**config.mk**
```make
export PLATFORM = ihp-sg13g2
export DESIGN_NAME = coeff_write_sequencer
export DESIGN_NICKNAME = d
export VERILOG_FILES = /design/src/rtl/coeff_write_sequencer.sv
export SDC_FILE = /design/constraint.sdc
export NUM_CORES = 1
export LEC_CHECK = 0
export BUFFER_PORTS_ARGS = -buffer_cell sg13g2_buf_2
export CAP_MARGIN = 25
export CELL_PAD_IN_SITES_DETAIL_PLACEMENT = 0
export CELL_PAD_IN_SITES_GLOBAL_PLACEMENT = 1
export CORE_AREA = 22 22 128 131
export DETAILED_ROUTE_END_ITERATION = 10
export DIE_AREA = 0 0 150 153
export MAX_ROUTING_LAYER = Metal4
export PLACE_DENSITY_LB_ADDON = 0.1
export SETUP_SLACK_MARGIN = 0.15
export SYNTH_ARGS = -nofsm -noshare
export SYNTH_HDL_FRONTEND = slang
export SYNTH_SLANG_ARGS = --single-unit
export TNS_END_PERCENT = 30
```
**constraint.sdc**
```tcl
create_clock -name clk -period 1.4 [get_ports clk]
set_input_delay 0.14 -clock clk [delete_from_list [all_inputs] [get_ports clk]]
set_output_delay 0.14 -clock clk [all_outputs]
set_load 0.005 [all_outputs]
```
**src/rtl/coeff_write_sequencer.sv**
```systemverilog
// Coefficient write sequencer: streams N words from a synchronous source memory onto the coefficient write bus.
// Optional running checksum output enabled by defining COEFF_WRITE_CHECKSUM_EN.
//
// state  | meaning
// IDLE   | waiting for i_start; captures clamped word count
// FETCH  | source latches address 0; next read address issued
// STREAM | one write per enabled cycle, read address one ahead
// DONE   | single write_done pulse, then back to IDLE
module coeff_write_sequencer #(
    parameter int NUM_COEFFS = 48,
    parameter int ADDR_W     = 6,
    parameter int DATA_W     = 16
) (
    input  logic              clk,
    input  logic              rst,
    input  logic              clk_enable,
    input  logic              i_start,
    input  logic [6:0]        i_count,
    output logic [ADDR_W-1:0] o_src_addr,
    output logic              o_src_en,
    input  logic [DATA_W-1:0] i_src_data,
    output logic              o_write_enable,
    output logic              o_write_done,
    output logic [ADDR_W-1:0] o_write_address,
    output logic [DATA_W-1:0] o_coeffs_in,
    output logic              o_busy
`ifdef COEFF_WRITE_CHECKSUM_EN
    ,
    output logic [15:0]       o_checksum
`endif
);

    localparam int CNT_W = ADDR_W + 1;
    localparam logic [6:0] MAX_N = 7'(NUM_COEFFS);

    typedef enum logic [1:0] {S_IDLE, S_FETCH, S_STREAM, S_DONE} state_t;

    state_t             state, state_nxt;
    logic [CNT_W-1:0]   n_words, n_words_nxt;
    logic [CNT_W-1:0]   k, k_nxt;
    logic [6:0]         n_clamp;
    logic [ADDR_W-1:0]  src_addr_nxt;
    logic               src_en_nxt;
    logic               write_enable_nxt;
    logic               write_done_nxt;
    logic [ADDR_W-1:0]  write_address_nxt;
    logic [DATA_W-1:0]  coeffs_nxt;
    logic               busy_nxt;
`ifdef COEFF_WRITE_CHECKSUM_EN
    logic [15:0]        checksum_nxt;
`endif

    assign n_clamp = (i_count > MAX_N) ? MAX_N : i_count;

    always_comb begin
        state_nxt         = state;
        n_words_nxt       = n_words;
        k_nxt             = k;
        src_addr_nxt      = o_src_addr;
        src_en_nxt        = o_src_en;
        write_enable_nxt  = 1'b0;
        write_done_nxt    = 1'b0;
        write_address_nxt = o_write_address;
        coeffs_nxt        = o_coeffs_in;
`ifdef COEFF_WRITE_CHECKSUM_EN
        checksum_nxt      = o_checksum;
`endif
        case (state)
            S_IDLE: begin
                if (i_start) begin
                    n_words_nxt = CNT_W'(n_clamp);
`ifdef COEFF_WRITE_CHECKSUM_EN
                    checksum_nxt = '0;
`endif
                    if (n_clamp == 7'd0) begin
                        state_nxt = S_DONE;
                    end else begin
                        src_addr_nxt = '0;
                        src_en_nxt   = 1'b1;
                        state_nxt    = S_FETCH;
                    end
                end
            end
            S_FETCH: begin
                if (n_words > CNT_W'(1)) begin
                    src_addr_nxt = ADDR_W'(1);
                end else begin
                    src_en_nxt = 1'b0;
                end
                k_nxt     = '0;
                state_nxt = S_STREAM;
            end
            S_STREAM: begin
                write_enable_nxt  = 1'b1;
                write_address_nxt = k[ADDR_W-1:0];
                coeffs_nxt        = i_src_data;
`ifdef COEFF_WRITE_CHECKSUM_EN
                checksum_nxt      = o_checksum + 16'(i_src_data);
`endif
                k_nxt             = k + CNT_W'(1);
                // the source latches k+1 on this edge, so the next address to issue is k+2
                if ((k + CNT_W'(2)) < n_words) begin
                    src_addr_nxt = ADDR_W'(k + CNT_W'(2));
                end else begin
                    src_en_nxt = 1'b0;
                end
                if (k == n_words - CNT_W'(1)) begin
                    state_nxt = S_DONE;
                end
            end
            S_DONE: begin
                write_done_nxt = 1'b1;
                state_nxt      = S_IDLE;
            end
            default: state_nxt = S_IDLE;
        endcase
        busy_nxt = (state_nxt != S_IDLE);
    end

    always_ff @(posedge clk) begin
        if (!rst) begin
            state           <= S_IDLE;
            n_words         <= '0;
            k               <= '0;
            o_src_addr      <= '0;
            o_src_en        <= 1'b0;
            o_write_enable  <= 1'b0;
            o_write_done    <= 1'b0;
            o_write_address <= '0;
            o_coeffs_in     <= '0;
            o_busy          <= 1'b0;
`ifdef COEFF_WRITE_CHECKSUM_EN
            o_checksum      <= '0;
`endif
        end else if (clk_enable) begin
            state           <= state_nxt;
            n_words         <= n_words_nxt;
            k               <= k_nxt;
            o_src_addr      <= src_addr_nxt;
            o_src_en        <= src_en_nxt;
            o_write_enable  <= write_enable_nxt;
            o_write_done    <= write_done_nxt;
            o_write_address <= write_address_nxt;
            o_coeffs_in     <= coeffs_nxt;
            o_busy          <= busy_nxt;
`ifdef COEFF_WRITE_CHECKSUM_EN
            o_checksum      <= checksum_nxt;
`endif
        end
    end

endmodule

```
==> flow_summary.json, run 1 <==
{
  "outcome": "completed",
  "clock-root-buffer": "buf_4",
  "start_util": 0.4188,
  "tritoncts": "done",
  "utilization": 0.5247,
  "vdd_ir_drop_max_uv": 5428,
  "hold_path_class": "in2reg",
  "antenna_found_initial": 0,
  "critPathMaxFanout": 4,
  "nNetsFinal": 467,
  "synth_cell_type_count": 31,
  "max_cap_viol_count": 0,
  "critPathCaptureType": "register",
  "dr.first_iter.drc_count": 83,
  "routed_via_density": 5.492,
  "fp.dieW_microns": 150,
  "min_period_ps": 1302,
  "worst_hold_slack_ps": 83.21,
  "n_antenna_cell": 0,
  "core_sq_um": 11180,
  "grt-ovfl-total": 0,
  "synth-main-ff-cell": "dfrbpq_1",
  "max_slew_margin": 0.8902,
  "die_area_sq_um": 22950,
  "rsz0062_at_grt": "true",
  "power.density_nw_per_um2": 452.5,
  "startpoint_type": "register",
  "post-place-ws_ps": 21.71,
  "cp.arrival_ps": 1420,
  "finalSetupViolCount": 0,
  "skew_ps": 7.041,
  "grt_max_degree": 9,
  "routed_wirelength_mm": 9.983,
  "tns_ps": 0,
  "synthesis.area_sq_um": 4681,
  "numCtsBuffers": 9,
  "crit_type": "reg2reg",
  "holdBufCountCts": 0,
  "worstMarginPinSlew_ps": 275.3,
  "synthCells": 300,
  "grt.total_usage": 0.08487,
  "ff2ff_path_depth": 7,
  "power.leakage_nw": 346.7,
  "clk_pin_slew_worst_paths_ps": 50,
  "power_mw": 2.653,
  "place.port_buffers": 58,
  "fin_crit_sh": 0.9302,
  "cts_sinks": 47,
  "max_clock_freq_ghz": 0.7679,
  "hold_viol_final": 0,
  "dr.pass1.iters": 4,
  "gp_congestion": 0.6405,
  "grt_pass1_wl_mm": 15.89,
  "drtAntennaViolNets": 0,
  "rows": 28,
  "dp_hpwl_mm": 7.977,
  "clock_path_buffers": 2,
  "synth_seq_cells": 47,
  "ys_warn_count": 1,
  "grt_pass1_vias": 2577,
  "drive_above_1_share": 0.1955,
  "crit_required_ps": 1520,
  "taps": 0,
  "via_count": 2444,
  "area_growth_pct": 25.27,
  "cts-htree-levels": 3,
  "wl_per_cell_microns": 22.43,
  "holdPathStages": 3,
  "io_pins": 59,
  "slew_violations": 0,
  "drc": 0,
  "ys_seq_area_frac": 0.4919,
  "avgSynthCellArea_sq_um": 15.60,
  "dieHeight_microns": 153,
  "clk_latency_ps": 230,
  "timing.final.ws_setup_ps": 97.76,
  "drv_fanout": 0
}
==> metal layers <==
layer | GRT usage | vias to the layer above | wire length (microns)
Metal3 | 0.09485 | 37 | 4240
Metal4 | 0 | 0 | 133
Metal1 | - | 1319 | -
Metal2 | 0.1570 | 1088 | 5609
Metal5 | - | - | 0
==> power by group <==
part | internal, mW | switching [mW]
clock network | 0.287 | 0.309
registers | 1.84 | 0.0127
logic | 0.0820 | 0.120
total | 2.21 | 0.442
==> cell usage in the layout, fill, tap and decap left out, types with 4 or more instances in the layout <==
cell	instances
buf_2	63
tiehi	47
nand2_1	46
buf_1	46
a21oi_1	41
dfrbpq_1	41
nand3_1	33
nor2_1	21
o21ai_1	17
buf_4	10
a22oi_1	8
inv_1	7
xnor2_1	7
nor2b_1	6
a21o_1	6
nor3_1	6
dfrbpq_2	6
nand2b_1	4
xor2_1	4
nor4_1	4
==> flip-flops by register name (all words and copies together) (netlist names), 2 cells and up <==
signal / count
o_write_address: 6
k: 7
o_src_addr: 6
state: 2
n_words: 6
o_coeffs_in: 16
==> cell type report <==
class | count | area (sq um)
fillers | 690 | 5313
flip-flops and latches | 47 | 2313
multi-input cells | 224 | 2097
repair buffers | 105 | 899.9
tie cells | 47 | 341.1
clock buffers | 15 | 174.2
inverters | 6 | 32.66
clock inverters | 1 | 5.443
==> cell families after synthesis <==
logic type,Yosys count,share of synthesized area
xor+xnor,11,0.03411
buf+inv,28,0.06551
simple gates,136,0.2446
flops,47,0.4919
mux,1,0.003876
other cells,1,0.001550
compound gates,76,0.1585
==> worst paths after layout <==
check               endpoint  slack [ps]            start
min          o_coeffs_in[14]          80   i_src_data[14]
max reg2reg    o_src_addr[2]         100             k[0]
max            o_src_addr[2]         100             k[0]
min reg2reg  o_coeffs_in[14]         300  o_coeffs_in[14]
==> synthesized netlist by cell type, types with 5 or more instances <==
cell type,instances,share of area
dfrbpq_1,47,0.49
nand2_1,47,0.073
a21oi_1,42,0.081
nand3_1,33,0.064
nor2_1,21,0.033
o21ai_1,17,0.033
buf_1,14,0.022
a22oi_1,8,0.019
nor2b_1,7,0.014
nor3_1,7,0.014
xnor2_1,7,0.022
a21o_1,6,0.016
inv_1,6,0.0070
nor4_1,5,0.012
==> worst max-delay path: stages, from the launching register on <==
cell and delay, ps:
dfrbpq_2 200, nand3b_1 110, a21o_1 120, a221oi_1 190, a21oi_1 130, o21ai_1 190
and2_2 180, o21ai_1 70
==> repair_timing <==
item	4_1_cts	5_1_grt
setup buffers	3	2
gates resized for setup	8	10
endpoints found under the setup margin	17	36
pin swaps	9	14
==> through the flow <==
step | instances | cell area, sq um
3_5_place_dp | 424 | 5577
3_3_place_gp | 424 | 5577
5_1_grt | 445 | 5864
6_report | 445 | 5864
2_1_floorplan | 346 | 5017
4_1_cts | 443 | 5799
Power figures use the tool's default switching activity.
==> run 2: changes to the inputs <==
--- a/config.mk
+++ b/config.mk
@@ -9,9 +9,9 @@
 export CAP_MARGIN = 25
 export CELL_PAD_IN_SITES_DETAIL_PLACEMENT = 0
 export CELL_PAD_IN_SITES_GLOBAL_PLACEMENT = 1
-export CORE_AREA = 22 22 128 131
+export CORE_AREA = 22 22 124 127
 export DETAILED_ROUTE_END_ITERATION = 10
-export DIE_AREA = 0 0 150 153
+export DIE_AREA = 0 0 146 149
 export MAX_ROUTING_LAYER = Metal4
 export PLACE_DENSITY_LB_ADDON = 0.1
 export SETUP_SLACK_MARGIN = 0.15
==> constraint.sdc (replaced) <==
create_clock -name clk -period 1.7 [get_ports clk]
set_input_delay 0.17 -clock clk [delete_from_list [all_inputs] [get_ports clk]]
set_output_delay 0.17 -clock clk [all_outputs]
set_load 0.005 [all_outputs]
==> run 2 against run 1 <==
Effect of this change: final area shrank 3.6%; first-iteration DRC count grew 34%; combinational power shrank 23%; critical endpoint is now o_src_addr[5].
==> flow_summary.json, run 2 (synthesis gave the netlist of run 1 again) <==
{
  "dr_wl_metal4_microns": 230,
  "clock_path_buffers": 2,
  "power.leakage_nw": 307.9,
  "n_antenna_cell": 0,
  "max_cap_viol_count": 0,
  "grt_pass1_wl_mm": 15.50,
  "cp_common_cell": "o21ai_1",
  "post-place-ws_ps": 202.1,
  "tns_ps": 0,
  "rsz0062_at_grt": "false",
  "dr.pass1.iters": 4,
  "r2r_slack_ps": 240,
  "most-common-layout-cells": "buf_2, nand2_1, dfrbpq_1, tiehi, a21oi_1",
  "gp_congestion": 0.6557,
  "hold_path_class": "in2reg",
  "area_growth_pct": 20.78,
  "instances_no_fill": 423,
  "slowest_delay_ps": 250,
  "start_util": 0.4507,
  "grt_pass1_vias": 2527,
  "dieHeight_microns": 149,
  "clk_latency_ps": 230,
  "dp_hpwl_mm": 7.826,
  "clock-root-buffer": "buf_4",
  "hold_viol_final": 0,
  "crit_type": "reg2reg",
  "path_buf_inv": 1,
  "p_int_mw": 1.776,
  "critical-path-top-delay-family": "simple AND/OR/NAND/NOR gates",
  "wl_per_cell_microns": 22.80,
  "slowest_stage": "dfrbpq_1",
  "antenna_found_initial": 0,
  "fin_crit_sh": 0.8601,
  "routed_via_density": 5.470,
  "min_period_ps": 1462,
  "outcome": "completed",
  "critPathMaxFanout": 7,
  "numCtsBuffers": 9,
  "place.port_buffers": 58,
  "cts_sinks": 47,
  "drtAntennaViolNets": 0,
  "largest_registers": "o_coeffs_in: 16 flops, k: 7 flops",
  "comb_power_share": 0.074,
  "grt.total_usage": 0.08949,
  "taps": 0,
  "power_mw": 2.116,
  "slew_violations": 0,
  "p_switching_mw": 0.3396,
  "critPathCaptureType": "register",
  "via_count": 2314,
  "wl_metal2_mm": 5.372,
  "clkPwrFrac": 0.203,
  "power.density_nw_per_um2": 374.3,
  "timing.final.ws_setup_ps": 237.9,
  "tritoncts": "done",
  "holdBufCountCts": 0,
  "dp_cells": 409,
  "grt_max_degree": 9,
  "drc": 0,
  "drive_above_1_share": 0.1773,
  "max_clock_freq_ghz": 0.6839,
  "p_seq_frac": 0.723,
  "largest_register": "o_coeffs_in",
  "startpoint_type": "register",
  "wl_metal3_mm": 4.041,
  "cp.arrival_ps": 1560,
  "fp.dieW_microns": 146,
  "skew_ps": 6.476,
  "nNetsFinal": 451,
  "routed_wirelength_mm": 9.644,
  "cts-htree-levels": 3,
  "crit_required_ps": 1800,
  "core_sq_um": 10390,
  "io_pins": 59,
  "fillCellCount": 634,
  "vdd_ir_drop_max_uv": 7142,
  "clk_pin_slew_worst_paths_ps": 50,
  "finalSetupViolCount": 0,
  "final_common_cell": "buf_2",
  "drv_fanout": 0,
  "max_slew_margin": 0.8846,
  "die_area_sq_um": 21750,
  "utilization": 0.5444,
  "grt-ovfl-total": 0,
  "swShare": 0.1605,
  "cp_cell_sequence": "buf_2 -> nand4_1 -> nor2_1 -> o21ai_1 -> a22oi_1 -> a21oi_2 -> and2_1 -> o21ai_1",
  "rows": 27,
  "dr.first_iter.drc_count": 111,
  "largest_reg_flops": 16,
  "worstMarginPinSlew_ps": 289.3
}
-- run 2: cell count changes in the layout (fill, tap and decap cells not counted), moves of 2 or more --
cell | previous run | this run
buf_1 | 46 | 27
buf_2 | 63 | 61
dfrbpq_2 | 6 | 0
dfrbpq_1 | 41 | 47
-- run 2: cell type report --
| type | instances | area (sq um) | area share |
|---|---|---|---|
| multi-input cells | 224 | 2077 | 0.3675 |
| inverters | 6 | 32.66 | 0.005777 |
| clock inverters | 1 | 5.443 | 0.0009628 |
| clock buffers | 9 | 130.6 | 0.02311 |
| repair buffers | 89 | 763.9 | 0.1351 |
| tie cells | 47 | 341.1 | 0.06033 |
| flip-flops and latches | 47 | 2302 | 0.4073 |
-- run 2: what timing repair did --
item / in CTS / in global routing
gates resized for setup: 0 / 3
setup buffers: 0 / 4
setup endpoints to repair: 0 / 7
-- run 2: stage by stage --
stage                     cell area, sq um  hold WS (ps)
after global routing                  5654         97.76
after detailed placement              5465         291.2
after floorplan                       5015         276.6
after CTS                             5601         102.5
after global placement                5465         286.7
final                                 5654         117.0
-- run 2: worst paths after layout --
kind	from	to	depth (start not counted)
worst max-delay path	k[2]	o_src_addr[5]	8
worst min register to register	o_src_addr[0]	o_src_addr[0]	2
worst min-delay path	i_src_data[13]	o_coeffs_in[13]	3
worst max register to register	k[2]	o_src_addr[5]	8
-- run 2: power groups by stage --
| stage | clock [mW] | combinational [mW] | sequential (mW) |
|---|---|---|---|
| 3_3_place_gp | 0 | 0.150 | 1.55 |
| 4_1_cts | 0.450 | 0.151 | 1.53 |
| 6_report | 0.429 | 0.156 | 1.53 |
| 5_1_grt | 0.488 | 0.177 | 1.53 |
| 2_1_floorplan | 0 | 0.0976 | 1.55 |
| 3_5_place_dp | 0 | 0.151 | 1.55 |
-- run 2: worst register-to-register path: cells and delay by family (launching register included) --
| family | cells | stage delay, ps |
|---|---|---|
| flops | 1 | 250 |
| simple gates | 3 | 480 |
| buf+inv | 1 | 150 |
| compound gates | 4 | 460 |
-- run 2: metal layers --
layer / track usage / vias up / share of wire
Metal5: - / - / 0
Metal4: 0.001965 / 0 / 0.024
Metal3: 0.09697 / 31 / 0.42
Metal2: 0.1668 / 1015 / 0.56
Metal1: - / 1268 / -
